[src/rtl/nor_lu_pkg.sv]
// Shared constants for the NOR-built logic unit: op-select encoding and width.
package nor_lu_pkg;

  localparam int OP_W = 3;

  localparam logic [OP_W-1:0] OP_AND    = 3'd0;
  localparam logic [OP_W-1:0] OP_OR     = 3'd1;
  localparam logic [OP_W-1:0] OP_NAND   = 3'd2;
  localparam logic [OP_W-1:0] OP_NOR    = 3'd3;
  localparam logic [OP_W-1:0] OP_XOR    = 3'd4;
  localparam logic [OP_W-1:0] OP_XNOR   = 3'd5;
  localparam logic [OP_W-1:0] OP_NOT_A  = 3'd6;
  localparam logic [OP_W-1:0] OP_PASS_A = 3'd7;

endpackage

[src/rtl/nor_logic_unit_if.sv]
// Operand/result handshake bundle between an operand source (master) and the logic unit (slave).
interface nor_logic_unit_if #(
  parameter int WIDTH = 8,
  parameter int CNT_W = 16
);
  import nor_lu_pkg::*;

  logic             in_valid;
  logic             in_ready;
  logic [WIDTH-1:0] a;
  logic [WIDTH-1:0] b;
  logic [OP_W-1:0]  op;
  logic             out_valid;
  logic             out_ready;
  logic [WIDTH-1:0] y;
  logic [CNT_W-1:0] txn_cnt;

  modport master (
    output in_valid, a, b, op, out_ready,
    input  in_ready, out_valid, y, txn_cnt
  );

  modport slave (
    input  in_valid, a, b, op, out_ready,
    output in_ready, out_valid, y, txn_cnt
  );

endinterface

[src/rtl/nor2_cell.sv]
// Bitwise 2-input NOR; the only logic primitive used by the unit's datapath.
module nor2_cell #(
  parameter int WIDTH = 8
) (
  input  logic [WIDTH-1:0] a,
  input  logic [WIDTH-1:0] b,
  output logic [WIDTH-1:0] y
);

  assign y = ~(a | b);

endmodule

[src/rtl/nor_logic_unit.sv]
// Two-stage pipelined bitwise logic unit built only from NOR cells, with
// valid/ready flow control on both sides and a consumed-result counter.
module nor_logic_unit
  import nor_lu_pkg::*;
#(
  parameter int WIDTH = 8,
  parameter int CNT_W = 16
) (
  input  logic              clk,
  input  logic              rst,
  nor_logic_unit_if.slave   bus
);

  logic             v1;
  logic             v2;
  logic [WIDTH-1:0] a1;
  logic [WIDTH-1:0] b1;
  logic [OP_W-1:0]  op1;
  logic [WIDTH-1:0] na1;
  logic [WIDTH-1:0] nb1;
  logic [WIDTH-1:0] n1;
  logic [WIDTH-1:0] y_q;
  logic [CNT_W-1:0] cnt_q;

  logic             rdy2;
  logic             load1;
  logic             load2;
  logic             drain;

  logic [WIDTH-1:0] na_d;
  logic [WIDTH-1:0] nb_d;
  logic [WIDTH-1:0] n_d;

  logic [WIDTH-1:0] and_t;
  logic [WIDTH-1:0] or_t;
  logic [WIDTH-1:0] nand_t;
  logic [WIDTH-1:0] xa_t;
  logic [WIDTH-1:0] xb_t;
  logic [WIDTH-1:0] xnor_t;
  logic [WIDTH-1:0] xor_t;
  logic [WIDTH-1:0] pass_t;
  logic [WIDTH-1:0] result;

  // A stage may refill in the same cycle it hands its contents downstream.
  assign rdy2         = !v2 || bus.out_ready;
  assign bus.in_ready = !v1 || rdy2;
  assign load1        = bus.in_valid && bus.in_ready;
  assign load2        = v1 && rdy2;
  assign drain        = v2 && bus.out_ready;

  assign bus.out_valid = v2;
  assign bus.y         = y_q;
  assign bus.txn_cnt   = cnt_q;

  nor2_cell #(.WIDTH(WIDTH)) u_na (.a(bus.a), .b(bus.a), .y(na_d));
  nor2_cell #(.WIDTH(WIDTH)) u_nb (.a(bus.b), .b(bus.b), .y(nb_d));
  nor2_cell #(.WIDTH(WIDTH)) u_n  (.a(bus.a), .b(bus.b), .y(n_d));

  always_ff @(posedge clk or posedge rst) begin
    if (rst) begin
      v1  <= 1'b0;
      a1  <= '0;
      b1  <= '0;
      op1 <= '0;
      na1 <= '0;
      nb1 <= '0;
      n1  <= '0;
    end else if (load1) begin
      v1  <= 1'b1;
      a1  <= bus.a;
      b1  <= bus.b;
      op1 <= bus.op;
      na1 <= na_d;
      nb1 <= nb_d;
      n1  <= n_d;
    end else if (load2) begin
      v1  <= 1'b0;
    end
  end

  nor2_cell #(.WIDTH(WIDTH)) u_and  (.a(na1),    .b(nb1),    .y(and_t));
  nor2_cell #(.WIDTH(WIDTH)) u_or   (.a(n1),     .b(n1),     .y(or_t));
  nor2_cell #(.WIDTH(WIDTH)) u_nand (.a(and_t),  .b(and_t),  .y(nand_t));
  nor2_cell #(.WIDTH(WIDTH)) u_xa   (.a(a1),     .b(n1),     .y(xa_t));
  nor2_cell #(.WIDTH(WIDTH)) u_xb   (.a(b1),     .b(n1),     .y(xb_t));
  nor2_cell #(.WIDTH(WIDTH)) u_xnor (.a(xa_t),   .b(xb_t),   .y(xnor_t));
  nor2_cell #(.WIDTH(WIDTH)) u_xor  (.a(xnor_t), .b(xnor_t), .y(xor_t));
  nor2_cell #(.WIDTH(WIDTH)) u_pass (.a(na1),    .b(na1),    .y(pass_t));

  always_comb begin
    result = pass_t;
    case (op1)
      OP_AND:    result = and_t;
      OP_OR:     result = or_t;
      OP_NAND:   result = nand_t;
      OP_NOR:    result = n1;
      OP_XOR:    result = xor_t;
      OP_XNOR:   result = xnor_t;
      OP_NOT_A:  result = na1;
      OP_PASS_A: result = pass_t;
      default:   result = pass_t;
    endcase
  end

  always_ff @(posedge clk or posedge rst) begin
    if (rst) begin
      v2  <= 1'b0;
      y_q <= '0;
    end else if (load2) begin
      v2  <= 1'b1;
      y_q <= result;
    end else if (drain) begin
      v2  <= 1'b0;
    end
  end

  always_ff @(posedge clk or posedge rst) begin
    if (rst) begin
      cnt_q <= '0;
    end else if (drain) begin
      cnt_q <= cnt_q + CNT_W'(1);
    end
  end

endmodule

[src/flat_wrapper.sv]
// flat-port wrapper written by rule: the top's interface ports become plain ports
module nor_logic_unit_flat import nor_lu_pkg::*;
#(
  parameter int WIDTH = 8,
  parameter int CNT_W = 16
)
  (clk, rst, bus_in_valid, bus_a, bus_b, bus_op, bus_out_ready, bus_in_ready, bus_out_valid, bus_y, bus_txn_cnt);
  nor_logic_unit_if #(.WIDTH(WIDTH), .CNT_W(CNT_W)) bus_i ();
  input  logic clk;
  input  logic rst;
  input wire logic [$bits(bus_i.in_valid)-1:0] bus_in_valid;
  input wire logic [$bits(bus_i.a)-1:0] bus_a;
  input wire logic [$bits(bus_i.b)-1:0] bus_b;
  input wire logic [$bits(bus_i.op)-1:0] bus_op;
  input wire logic [$bits(bus_i.out_ready)-1:0] bus_out_ready;
  output wire logic [$bits(bus_i.in_ready)-1:0] bus_in_ready;
  output wire logic [$bits(bus_i.out_valid)-1:0] bus_out_valid;
  output wire logic [$bits(bus_i.y)-1:0] bus_y;
  output wire logic [$bits(bus_i.txn_cnt)-1:0] bus_txn_cnt;
  assign bus_i.in_valid = bus_in_valid;
  assign bus_i.a = bus_a;
  assign bus_i.b = bus_b;
  assign bus_i.op = bus_op;
  assign bus_i.out_ready = bus_out_ready;
  assign bus_in_ready = bus_i.in_ready;
  assign bus_out_valid = bus_i.out_valid;
  assign bus_y = bus_i.y;
  assign bus_txn_cnt = bus_i.txn_cnt;
  nor_logic_unit #(.WIDTH(WIDTH), .CNT_W(CNT_W)) u_core (.clk(clk), .rst(rst), .bus(bus_i));
endmodule
[config.mk]
export PLATFORM = ihp-sg13g2
export DESIGN_NAME = nor_logic_unit_flat
export DESIGN_NICKNAME = d
export VERILOG_FILES = /design/src/rtl/nor_lu_pkg.sv /design/src/rtl/nor_logic_unit_if.sv /design/src/rtl/nor2_cell.sv /design/src/rtl/nor_logic_unit.sv /design/src/flat_wrapper.sv
export SDC_FILE = /design/constraint.sdc
export NUM_CORES = 1
export LEC_CHECK = 0
export BUFFER_PORTS_ARGS = -buffer_cell sg13g2_buf_2
export CORE_MARGIN = 20
export CORE_UTILIZATION = 52
export CTS_BUF_LIST = sg13g2_buf_4
export DETAILED_ROUTE_END_ITERATION = 10
export GPL_ROUTABILITY_DRIVEN = 0
export PLACE_DENSITY = 0.79
export SETUP_SLACK_MARGIN = 0.5
export SLEW_MARGIN = 30
export SYNTH_ARGS = -nofsm -noshare
export SYNTH_HDL_FRONTEND = slang
export SYNTH_SLANG_ARGS = --single-unit
[constraint.sdc]
create_clock -name clk -period 1.8 [get_ports clk]
set_input_delay 0.45 -clock clk [delete_from_list [all_inputs] [get_ports clk]]
set_output_delay 0.45 -clock clk [all_outputs]
set_load 0.05 [all_outputs]
[ihp-sg13g2_excerpts/config.mk]
# Excerpt of ihp-sg13g2/config.mk
# The design's config.mk overrides what is set with ?=.
export DONT_USE_CELLS += \
sg13g2_lgcp_1 \
sg13g2_sighold \
sg13g2_slgcp_1 \
sg13g2_dfrbp_2
export IO_PLACER_V ?= Metal2
export IO_PLACER_H ?= Metal3
export CORE_MARGIN ?= 17.5
export PLACE_DENSITY ?= 0.65
export MIN_ROUTING_LAYER    ?= Metal2
export MAX_ROUTING_LAYER    ?= Metal5
[ihp-sg13g2_excerpts/tech.lef]
# Excerpt of ihp-sg13g2/lef/sg13g2_tech.lef
LAYER Metal1
  TYPE ROUTING ;
  DIRECTION HORIZONTAL ;
  PITCH 0.42 ;
  WIDTH 0.16 ;
END Metal1
LAYER Metal2
  TYPE ROUTING ;
  DIRECTION VERTICAL ;
  PITCH 0.48 ;
  WIDTH 0.20 ;
END Metal2
LAYER Metal3
  TYPE ROUTING ;
  DIRECTION HORIZONTAL ;
  PITCH 0.42 ;
  WIDTH 0.20 ;
END Metal3
LAYER Metal4
  TYPE ROUTING ;
  DIRECTION VERTICAL ;
  PITCH 0.48 ;
  WIDTH 0.20 ;
END Metal4
LAYER Metal5
  TYPE ROUTING ;
  DIRECTION HORIZONTAL ;
  PITCH 0.42 ;
  WIDTH 0.20 ;
END Metal5
# Excerpt of ihp-sg13g2/lef/sg13g2_stdcell.lef
SITE CoreSite
  CLASS CORE ;
  SIZE 0.48 BY 3.78 ;
END CoreSite
[ihp-sg13g2_excerpts/setRC.tcl]
# Excerpt of ihp-sg13g2/setRC.tcl
# kohm/um and pF/um, for estimates until the routed wires are extracted.
set_layer_rc -layer Metal2 -resistance 2.53519E-03 -capacitance 1.69121E-04
set_layer_rc -layer Metal3 -resistance 1.54329E-03 -capacitance 1.82832E-04
set_layer_rc -layer Metal4 -resistance 6.31424E-04 -capacitance 1.66454E-04
set_layer_rc -layer Metal5 -resistance 6.84051E-04 -capacitance 8.57431E-05
set_wire_rc -signal -resistance 2.07259E-03 -capacitance 1.73072E-04
set_wire_rc -clock -resistance 2.48603E-03 -capacitance 1.44812E-04
[ihp-sg13g2_excerpts/cells.lib]
/* An excerpt, not the whole library; the values are those that the flow read. Cells: for some kinds
   of gate, the type with the most total area after synthesis (run 1). Some cells of the worst setup
   path after layout (run 1) are included. Some of that path's arcs have their delay table, with
   only the index points near the path's slews and loads. Other cells, attributes and tables are
   omitted. */
/* ihp-sg13g2/lib/sg13g2_stdcell_typ_1p20V_25C.lib */
library (sg13g2_stdcell_typ_1p20V_25C) {
  delay_model : table_lookup;
  capacitive_load_unit (1,pf);
  leakage_power_unit : "1pW";
  time_unit : "1ns";
  voltage_unit : "1V";
  input_threshold_pct_fall : 50;
  input_threshold_pct_rise : 50;
  nom_temperature : 25;
  nom_voltage : 1.2;
  output_threshold_pct_fall : 50;
  output_threshold_pct_rise : 50;
  slew_lower_threshold_pct_fall : 20;
  slew_lower_threshold_pct_rise : 20;
  slew_upper_threshold_pct_fall : 80;
  slew_upper_threshold_pct_rise : 80;
  operating_conditions (sg13g2_stdcell_typ_1p20V_25C) {
    process : 1;
    temperature : 25;
    voltage : 1.2;
  }
  lu_table_template (TIMING_DELAY_7x7ds1) {
    variable_1 : input_net_transition;
    variable_2 : total_output_net_capacitance;
  }
  cell (sg13g2_buf_2) {
    area : 9.072;
    pin (X) {
      direction : "output";
      function : "A";
      timing () {
        related_pin : "A";
        timing_sense : positive_unate;
        timing_type : combinational;
        cell_fall (TIMING_DELAY_7x7ds1) {
          index_1 ("0.0186, 0.0966");
          index_2 ("0.001, 0.0468, 0.078");
          values ( \
            "0.0610477, 0.122568, 0.157706", \
            "0.0973287, 0.160149, 0.195372" \
          );
        }
      }
    }
    pin (A) {
      direction : "input";
      capacitance : 0.00261926;
    }
  }
  cell (sg13g2_buf_4) {
    area : 14.5152;
    pin (X) {
      direction : "output";
      function : "A";
      timing () {
        related_pin : "A";
        timing_sense : positive_unate;
        timing_type : combinational;
        cell_fall (TIMING_DELAY_7x7ds1) {
          index_1 ("0.0186, 0.0966");
          index_2 ("0.001, 0.0936");
          values ( \
            "0.0624446, 0.126646", \
            "0.0998451, 0.165055" \
          );
        }
      }
    }
    pin (A) {
      direction : "input";
      capacitance : 0.00370215;
    }
  }
  cell (sg13g2_dfrbpq_1) {
    area : 48.9888;
    cell_leakage_power : 510.516;
    pin (Q) {
      direction : "output";
      function : "IQ";
    }
    pin (CLK) {
      direction : "input";
      capacitance : 0.00276968;
    }
    pin (D) {
      direction : "input";
      capacitance : 0.00141962;
    }
    pin (RESET_B) {
      direction : "input";
      capacitance : 0.00508666;
    }
    ff (IQ,IQN) {
      clear : "RESET_B'";
      clocked_on : "CLK";
      next_state : "D";
    }
  }
  cell (sg13g2_mux2_1) {
    area : 18.144;
    cell_leakage_power : 246.339;
    pin (X) {
      direction : "output";
      function : "(!S*A0)+(S*A1)";
    }
    pin (A0) {
      direction : "input";
      capacitance : 0.00278055;
    }
    pin (A1) {
      direction : "input";
      capacitance : 0.00288461;
    }
    pin (S) {
      direction : "input";
      capacitance : 0.00505031;
    }
  }
  cell (sg13g2_nand2_1) {
    area : 7.2576;
    cell_leakage_power : 81.2456;
    pin (Y) {
      direction : "output";
      function : "!(A*B)";
    }
    pin (A) {
      direction : "input";
      capacitance : 0.00288593;
    }
    pin (B) {
      direction : "input";
      capacitance : 0.00297812;
    }
  }
  cell (sg13g2_nand3b_1) {
    area : 12.7008;
    pin (Y) {
      direction : "output";
      function : "!(!A_N*B*C)";
      timing () {
        related_pin : "A_N";
        timing_sense : positive_unate;
        timing_type : combinational;
        cell_fall (TIMING_DELAY_7x7ds1) {
          index_1 ("0.0186, 0.0966, 0.174");
          index_2 ("0.001, 0.0234, 0.039");
          values ( \
            "0.0761481, 0.214057, 0.307378", \
            "0.107709, 0.245637, 0.339225", \
            "0.127132, 0.265134, 0.35891" \
          );
        }
      }
    }
    pin (A_N) {
      direction : "input";
      capacitance : 0.00222256;
    }
    pin (B) {
      direction : "input";
      capacitance : 0.00297309;
    }
    pin (C) {
      direction : "input";
      capacitance : 0.00298984;
    }
  }
  cell (sg13g2_o21ai_1) {
    area : 9.072;
    cell_leakage_power : 126.64;
    pin (Y) {
      direction : "output";
      function : "!((A1+A2)*B1)";
    }
    pin (A1) {
      direction : "input";
      capacitance : 0.00337155;
    }
    pin (A2) {
      direction : "input";
      capacitance : 0.0033406;
    }
    pin (B1) {
      direction : "input";
      capacitance : 0.00320963;
    }
  }
}
# Cells and area after synthesis (run 1), for the excerpt's cell types
[synth_cells_by_type]
columns = ["cell", "n", "area_um2"]
rows = [
  ["dfrbpq_1", 69, 3380.2],
  ["mux2_1", 21, 381.0],
  ["nand2_1", 39, 283.0],
  ["o21ai_1", 28, 254.0],
  ["nand3b_1", 1, 12.7],
  ["other types (19)", 154, 1561.7],
  ["total", 312, 5872.7],
]

# Slew, load and delay along the final worst setup path (run 1)
# With extracted wires. A load is pins plus wire; the timer also models wire resistance, so a delay can differ from the table's value at that load.
[layout_launch]
path_kind = "input -> output"
port_arrival_ns = 0.4500
[layout_arcs]
columns = ["cell", "arc", "edge_in_out", "wire_delay_in_ns", "input_transition_ns", "load_cap_pF", "cell_delay_ns"]
rows = [
  ["buf_2", "A -> X", "fall -> fall", 0.0000, 0.0001, 0.0229, 0.0816],
  ["nand3b_1", "A_N -> Y", "fall -> fall", 0.0003, 0.0464, 0.0075, 0.1271],
  ["buf_4", "A -> X", "fall -> fall", 0.0001, 0.0878, 0.0540, 0.1322],
]
[layout_path_end]
arrival_time_ns = 0.7923
t_required_ns = 1.3500
path_slack_ns = 0.5577

==> results of run 1 <==
critical path: cells and delay by family:
family / cells / cell delay, ns
buffers and inverters: 2 / 0.21
AND/OR/NAND/NOR: 1 / 0.13
sequential cells by signal, indices dropped and copies added (netlist names):
register              flops
u_core.v1                 1
u_core.bus.txn_cnt       16
u_core.a1                 8
u_core.bus.out_valid      1
u_core.bus.y              8
u_core.n1                 8
u_core.na1                8
u_core.op1                3
u_core.b1                 8
u_core.nb1                8
area by class of cell:
class	count	area, um2
clock buffers	17	247
clock inverters	11	59.9
inverters	11	61.7
multi-input cells	216	2340
flip-flops and latches	69	3380
fillers	539	3990
repair buffers	88	742
cell families (layout without fill, tap and decap cells):
kind of cell	Yosys count	in the layout	synth area share (%)
XOR/XNOR	21	21	5.19
multiplexers	21	21	6.49
AND/OR/NAND/NOR	101	101	14.6
flip-flops	69	69	57.6
buffers and inverters	27	127	3.00
AO/OA/AOI/OAI	73	73	13.1
per-layer routing:
layer   global-route usage [%]  vias up  share of wire, %
Metal1                       -     1337                 -
Metal2                    15.8     1116                50
Metal3                    10.9       64                47
Metal4                       0        0               3.3
Metal5                       0        -                 0
worst max path at each step:
stage	start	to	slack, ns
finish	bus_out_ready	bus_in_ready	0.56
global route	u_core.bus.txn_cnt[0]	u_core.bus.txn_cnt[10]	0.51
CTS	u_core.bus.out_valid	bus_in_ready	0.54
detailed placement	bus_out_ready	u_core.a1[7]	0.29
global placement	bus_out_ready	u_core.a1[7]	0.36
floorplan	bus_out_ready	u_core.op1[2]	0.33
repair_timing:
item,CTS,global route
pin swaps,1,0
endpoints found under the setup margin,1,9
setup buffers,1,0
cloned,0,0
resized for setup,1,2
stage by stage:
| stage | instances | hold slack, ns | util (%) | power [uW] | setup WS [ns] |
|---|---|---|---|---|---|
| detailed placement | 383 | 0.278 | 60.1 | 3340 | 0.288 |
| CTS | 412 | 0.289 | 63.1 | 4070 | 0.537 |
| floorplan | 312 | 0.263 | - | 3100 | 0.327 |
| global placement | 383 | 0.273 | 60.1 | 3310 | 0.355 |
| global route | 412 | 0.283 | 63.1 | 4200 | 0.514 |
| finish | 412 | 0.286 | 63.1 | 4040 | 0.558 |
report_power, final:
group / total [uW] / switching [uW] / internal (uW)
combinational: 796 / 490 / 306
sequential: 2520 / 141 / 2380
clock: 718 / 356 / 361
cells in the final DEF (no fill, tap or decap), drive strengths merged:
cell type / count
nand2: 39
dfrbpq: 69
nand3b: 1
a21oi: 11
a22oi: 13
o21ai: 28
inv: 22
xnor2: 15
a21o: 16
and2: 1
mux2: 21
nor3: 16
nand4: 4
a221oi: 5
buf: 105
xor2: 6
and4: 3
nor2: 12
nor4: 1
nor2b: 11
nand3: 7
nand2b: 4
or2: 2
==> impl_summary.log, run 1 <==
INFO  metric place.port_buffers = 48
INFO  metric r2r-end = u_core.a1[7]
INFO  metric min_period_over_period = 69.0%
INFO  metric cts_tree = done
INFO  metric detailroute.wirelength.metal4 = 327 um
INFO  metric drv_slew = 0
INFO  metric cp_slowest_stage_delay = between 0.1 and 0.15 ns
INFO  metric synth_top_cells_by_area = dfrbpq_1, mux2_1, nand2_1
INFO  metric synth_largest_area_cell = dfrbpq_1
INFO  metric synth_seq_area_share = 57.6%
INFO  metric dp.final_hpwl = about 7600 um
INFO  metric powerDensity = 590 nW/um2
INFO  metric grt_max_degree = 17
INFO  metric die-area = 21400 um2
INFO  metric hold_viol = 0
INFO  metric area_growth = 16.4%
INFO  metric core_area = 10800 um2
INFO  metric final-setup-viol-count = 0
INFO  metric route.vias.total = 2517
INFO  metric totalNegativeSetupSlack = 0 ns
INFO  metric clock_path_buffers = 2
INFO  metric cts_hold_repair.buffers = 0
INFO  metric vias_per_cell = 6.11
INFO  metric drv_fanout = 1
INFO  metric worstPathCellList = buf_2 -> nand3b_1 -> buf_4
INFO  metric insertedDiodeCount = 0
INFO  metric post-route-cell-area = 6830 um2
INFO  metric cts-htree-levels = 4
INFO  metric metal2_length = 4910 um
INFO  metric placed_inst_area = 6510 um2
INFO  metric netlist.area_leader.share = 57.6%
INFO  metric worst_hold_path.num_cells = 2
INFO  metric yosysWarnings = 1
INFO  metric achievable-frequency = ~0.80 GHz
INFO  metric fin_crit = 1.24 ns
INFO  metric row_count = 27
INFO  metric drt.antenna.violating_nets = 0
INFO  metric ioPinCount = 49
INFO  metric total_of_flip_flops_plus_latches_after_synthesis = between 60 and 70
INFO  metric violations_in_the_final_reports = fanout limit
INFO  metric die_h = 146 um
INFO  metric yosys-top-cells-count = dfrbpq_1, nand2_1, o21ai_1, mux2_1
INFO  metric max-slew-margin-rel = 89.7%
INFO  metric cap_viol_max_count = 0
INFO  metric clkSinkCount = 69
INFO  metric chipWidth = 146 um
INFO  metric synth.net_count = roughly 340
INFO  metric worst-endpoint-required = 1.35 ns
INFO  metric root_buffer_selected_by_cts = buf_4
INFO  metric outcome = complete, but fails checks
INFO  metric drc_errors = 0
INFO  metric post_synth_inst_count = 312
INFO  metric drive_gt1_share = between 10% and 20%
INFO  metric clk_transition_reported_paths = 0.04 ns
INFO  metric finalWirelength = 9840 um
INFO  metric initial_core_util = 54.2%
INFO  metric grt_pass1_wl = 15700 um
INFO  metric hp-class = register to register
INFO  metric ff2ff_setup_slack = about 0.6 ns
INFO  metric wl_metal3 = 4600 um
INFO  metric cp.arrival = 0.79 ns
INFO  metric routed_wirelength_normalized_by_instance_count = 23.9 um
INFO  metric critical_path.startpoint_type = input pin
INFO  metric clock_latency = 0.28 ns
INFO  metric grt_pass1_vias = 2543
INFO  metric hold_path_end = u_core.b1[6]
INFO  metric detail_route.first_pass.iterations = 4
INFO  metric worstRegToRegCells = 6
INFO  metric synth_cell_area = 5870 um2
INFO  metric postSynthAreaPerCell = 18.8 um2
INFO  metric ys.flop_type = dfrbpq_1
INFO  metric global_route.overflow_total = 0
INFO  metric worst_r2r_startpoint = u_core.bus.out_valid
INFO  metric n_tap_cell = 0
INFO  metric num-nets-final = 426
INFO  metric ys_types = 24
INFO  metric endpoint_kind = primary output
INFO  metric grt_setup_unrepaired = no
INFO  metric globalRouteTotalUtil = 6.52%
INFO  metric worst_pin_slew = 0.257 ns
INFO  metric cts-buffers-inserted = 17
INFO  metric worst_hold_startpoint = u_core.b1[6]
INFO  metric crit_path_max_fanout = 6
INFO  metric max-vdd-ir-drop = 0.00575 V
INFO  metric fin_worst_skew = ~0.0055 ns
INFO  metric grt_antenna_before_repair = 0
INFO  metric crit_type = input pin to primary output
INFO  metric cpMaxStageDelayCell = nand3b_1
INFO  metric cellLeakagePower = 0.289 uW
INFO  metric cell_with_the_most_instances_after_synthesis = dfrbpq_1
INFO  metric detail_route.iter0.violations = around 70
Note: power is estimated with default switching activity, not from simulation.
==> run 2: changes to the inputs <==
ABC_AREA = 1   (was default)
CORE_UTILIZATION = 58   (was 52)
PLACE_DENSITY = 0.83   (was 0.79)
clock period = 1.3 ns   (was 1.8 ns; I/O delays follow)
==> impl_summary.log, run 2 <==
INFO  metric cts-htree-levels = 4 (unchanged)
INFO  metric synth_largest_area_cell = dfrbpq_1 (unchanged)
INFO  metric place.port_buffers = 48 (unchanged)
INFO  metric cts-buffers-inserted = 17 (unchanged)
INFO  metric root_buffer_selected_by_cts = buf_4 (unchanged)
INFO  metric ys_types = 24 (unchanged)
INFO  metric initial_core_util = 61.8% (was 54.2%)
INFO  metric netlist.area_leader.share = 58.3% (was 57.6%)
INFO  metric firstError = [ERROR DPL-0038] Utilization greater than 100%, impossible to legalize
INFO  metric worst-ep-kind = sequential cell input
INFO  metric dp.final_hpwl = 8270 um (was 7580 um)
INFO  metric grt_max_degree = 17
INFO  metric postSynthAreaPerCell = 16.7 um2 (was 18.8 um2)
INFO  metric row_count = 25 (was 27)
INFO  metric die_h = 140 um (was 146 um)
INFO  metric yosysWarnings = 1 (unchanged)
INFO  metric post_synth_inst_count = 347 (was 312)
INFO  metric synth.net_count = 370 (was 335)
INFO  metric crit_endpoint = u_core.bus.txn_cnt[13]$_DFFE_PP0P_/D
INFO  metric synth_seq_area_share = 58.3% (was 57.6%)
INFO  metric total_of_flip_flops_plus_latches_after_synthesis = 69 (unchanged)
INFO  metric cts_hold_repair.buffers = 0 (unchanged)
INFO  metric synth_cell_area = 5800 um2 (was 5870 um2)
INFO  metric clkSinkCount = 69 (unchanged)
INFO  metric yosys-top-cells-count = dfrbpq_1, a21oi_1, inv_1, nor2_1, nand2_1 (was dfrbpq_1, nand2_1, o21ai_1, mux2_1)
INFO  metric clock_path_buffers = 2 (unchanged)
INFO  metric ys.flop_type = dfrbpq_1 (unchanged)
INFO  metric failed_stage = 5_1_grt
INFO  metric synth_top_cells_by_area = dfrbpq_1, a21oi_1, nor2_1 (was dfrbpq_1, mux2_1, nand2_1)
INFO  metric outcome = aborted with a tool error (was complete, but fails checks)
INFO  metric chipWidth = 140 um (was 146 um)
INFO  metric post-place-ws = 0.0709 ns (was 0.288 ns)
INFO  metric ioPinCount = 49 (unchanged)
INFO  metric cell_with_the_most_instances_after_synthesis = dfrbpq_1 (unchanged)
==> run 2: cells by family after synthesis <==
family | share of synthesized area, %
flip-flops | 58.3
AND/OR/NAND/NOR | 18.2
XOR/XNOR | 3.00
buffers and inverters | 5.63
AO/OA/AOI/OAI | 14.9
==> run 2: stage by stage <==
stage / instances / cell area [um2] / setup TNS, ns / hold slack, ns / utilization (%)
3_5_place_dp: 423 / 6690 / 0 / 0.281 / 71.2
2_1_floorplan: 347 / 6190 / -0.0233 / 0.266 / -
4_1_cts: 509 / 8530 / 0 / 0.205 / 90.8
3_3_place_gp: 423 / 6690 / 0 / 0.273 / 71.2
==> run 2: what timing repair did <==
item / CTS
setup buffers: 54
endpoints found under the setup margin: 87
pin swaps: 30
gates cloned: 0
resized for setup: 159
==> run 3: changes to the inputs <==
CORE_UTILIZATION = 40   (was 58)
CTS_BUF_LIST = default   (was sg13g2_buf_4)
PLACE_DENSITY = default   (was 0.83)
PLACE_DENSITY_LB_ADDON = 0.15   (was default)
SETUP_SLACK_MARGIN = default   (was 0.5)
==> impl_summary.log, run 3 <==
INFO  metric grt_setup_unrepaired = no
INFO  metric cpMaxStageDelayCell = dfrbpq_2
INFO  metric flip_flop_count_of_the_largest_register_after_layout = 16
INFO  metric powerDensity = 889 nW/um2
INFO  metric worst-endpoint-required = around 0.98 ns
INFO  metric cp.arrival = approximately 0.9 ns
INFO  metric fillerInstances = 847
INFO  metric insertedDiodeCount = 0
INFO  metric synth_simple_gate_area_share = 18.2% (unchanged)
INFO  metric chipWidth = 160 um (was 140 um)
INFO  metric clock_latency = around 0.33 ns
INFO  metric violations_in_the_final_reports = fanout limit
INFO  metric xor_xnor_share_of_the_synthesized_area = 3.00% (unchanged)
INFO  metric hp-class = input pin to register
INFO  metric die-area = approximately 26000 um2
INFO  metric hold_slack = 0.173 ns
INFO  metric most_frequent_cells_in_the_layout = dfrbpq_1, buf_2, inv_1
INFO  metric post-place-ws = 0.0926 ns (was 0.0709 ns)
INFO  metric grt_antenna_before_repair = 0
INFO  metric n_tap_cell = 0
INFO  metric delay_heaviest_family_cp = buffers and inverters
INFO  metric final.setup.worst_slack = 0.0925 ns
INFO  metric min_period_over_period = ~93%
INFO  metric final_core_util = 49.9%
INFO  metric detail_route.first_pass.iterations = 4
INFO  metric global_route.overflow_total = 0
INFO  metric cts-buffers-inserted = 17 (unchanged)
INFO  metric timing.critical_path.buf_inv = 2
INFO  metric initial_core_util = 41.2% (was 61.8%)
INFO  metric root_buffer_selected_by_cts = buf_4 (unchanged)
INFO  metric worstPathCellList = nand3_1 -> buf_1 -> buf_2
INFO  metric place.port_buffers = 48 (unchanged)
INFO  metric drv_slew = 0
INFO  metric synth.area.mux_share = 0% (unchanged)
INFO  metric max-vdd-ir-drop = 0.0126 V
INFO  metric drt.antenna.violating_nets = 0
INFO  metric drive_gt1_share = 20.5%
INFO  metric grt_pass1_vias = 2797
INFO  metric achievable-frequency = 0.828 GHz
INFO  metric row_count = 31 (was 25)
INFO  metric worst_pin_slew = 0.308 ns
INFO  metric num-nets-final = 468
INFO  metric globalRouteTotalUtil = approximately 6%
INFO  metric route.vias.total = around 2600
INFO  metric cts_hold_repair.buffers = 0 (unchanged)
INFO  metric clock_path_buffers = 2 (unchanged)
INFO  metric synth_seq_area_share = 58.3% (unchanged)
INFO  metric area_growth = 21.1%
INFO  metric cp_slowest_stage_delay = 0.20 ns
INFO  metric crit_path_max_fanout = 4
INFO  metric total_of_flip_flops_plus_latches_after_synthesis = 69 (unchanged)
INFO  metric cell_with_the_most_instances_after_synthesis = dfrbpq_1 (unchanged)
INFO  metric yosys-top-cells-count = dfrbpq_1, a21oi_1, inv_1, nor2_1, nand2_1 (unchanged)
INFO  metric drv_fanout = 1
INFO  metric mostFrequentLayoutCell = dfrbpq_1
INFO  metric ys.flop_type = dfrbpq_1 (unchanged)
INFO  metric synth_largest_area_cell = dfrbpq_1 (unchanged)
INFO  metric netlist.area_leader.share = 58.3% (unchanged)
INFO  metric ioPinCount = 49 (unchanged)
INFO  metric core_area = 14100 um2
INFO  metric cap_viol_max_count = 0
INFO  metric max-slew-margin-rel = 87.7%
INFO  metric fin_crit = 1.21 ns
INFO  metric vias_per_cell = around 5.7
INFO  metric endpoint_kind = primary output
INFO  metric hold_viol = 0
INFO  metric yosysWarnings = 1 (unchanged)
INFO  metric synth_cell_area = 5800 um2 (unchanged)
INFO  metric totalNegativeSetupSlack = 0 ns
INFO  metric synth_compound_gate_area_share = 14.9% (unchanged)
INFO  metric dp.final_hpwl = 8340 um (was 8270 um)
INFO  metric cts_tree = done
INFO  metric drc_errors = 0
INFO  metric crit_type = register to primary output
INFO  metric grt_max_degree = 17
INFO  metric synth.net_count = 370 (unchanged)
INFO  metric clkSinkCount = 69 (unchanged)
INFO  metric dominant_combinational_cell_family_by_area_after_synthesis = simple AND/OR/NAND/NOR gates (unchanged)
INFO  metric cts-htree-levels = 4 (unchanged)
INFO  metric grt_pass1_wl = 17300 um
INFO  metric cellLeakagePower = 0.472 uW
INFO  metric postSynthAreaPerCell = 16.7 um2 (unchanged)
INFO  metric placed_inst_area = 6500 um2 (was 6690 um2)
INFO  metric critical_path.startpoint_type = register
INFO  metric fin_worst_skew = 0.00295 ns
INFO  metric clk_transition_reported_paths = approximately 0.03 ns
INFO  metric ys_types = 24 (unchanged)
INFO  metric routed_wirelength_normalized_by_instance_count = about 24 um
INFO  metric post_synth_inst_count = 347 (unchanged)
INFO  metric detail_route.iter0.violations = 111
INFO  metric final-setup-viol-count = 0
INFO  metric die_h = 160 um (was 140 um)
INFO  metric synth_top_cells_by_area = dfrbpq_1, a21oi_1, nor2_1 (unchanged)
INFO  metric outcome = complete, but fails checks (was aborted with a tool error)
INFO  metric post-route-cell-area = between 7000 and 8000 um2
INFO  metric finalWirelength = 10800 um
==> run 3: cell counts after synthesis <==
No cell type changed its count.
==> run 3: routing by layer <==
metal	vias up	GRT usage, %	wire (um)
Metal1	1414	-	-
Metal2	1166	14.4	5700
Metal3	32	9.93	4950
Metal4	0	0	193
Metal5	-	0	0
==> run 3: cell families (layout without fill, tap and decap cells) <==
logic type	after synthesis	after routing
buffers and inverters	56	167
flip-flops	69	69
XOR/XNOR	12	12
AO/OA/AOI/OAI	87	87
AND/OR/NAND/NOR	123	123
==> run 3: timing repair <==
action | 4_1_cts | 5_1_grt
endpoints found under the setup margin | 0 | 2
resized for setup | 0 | 1
setup buffers | 0 | 3
==> run 3: layout make-up <==
type                       instances  area, um2  area share, %
clock buffer                      21        421           5.99
sequential                        69       3380           48.2
clock inverter                    11       59.9          0.853
multi-input combinational        222       2110           30.1
inverter                          47        261           3.72
timing repair buffer              88        787           11.2
==> run 3: final timing paths <==
check | start | slack, ns | to | cells past startpoint
max | u_core.bus.out_valid | 0.09 | bus_in_ready | 3
min | bus_op[0] | 0.17 | u_core.op1[0] | 3
max reg2reg | u_core.bus.txn_cnt[1] | 0.15 | u_core.bus.txn_cnt[15] | 9
min reg2reg | u_core.bus.txn_cnt[7] | 0.29 | u_core.bus.txn_cnt[7] | 1
max in group asynchronous | rst | 0.66 | u_core.a1[1] | 4
min in group asynchronous | rst | 0.42 | u_core.bus.txn_cnt[9] | 3
==> run 3: per-stage QoR <==
stage	total power, uW	std cells
2_1_floorplan	4310	347
3_3_place_gp	4680	423
3_5_place_dp	4700	423
4_1_cts	6290	455
5_1_grt	6520	458
6_report	6240	458
==> run 3: power by group <==
part / total, uW / switching, uW / internal, uW
clock network: 1590 / 603 / 986
logic: 1160 / 765 / 398
registers: 3490 / 169 / 3320
total: 6240 / 1540 / 4710
==> run 3: worst min-delay path: cells and delay by family <==
| family | cells | cell delay, ns |
|---|---|---|
| AOI/OAI and AO/OA | 1 | 0.03 |
| and+or+nand+nor | 1 | 0.03 |
| buffers and inverters | 1 | 0.05 |
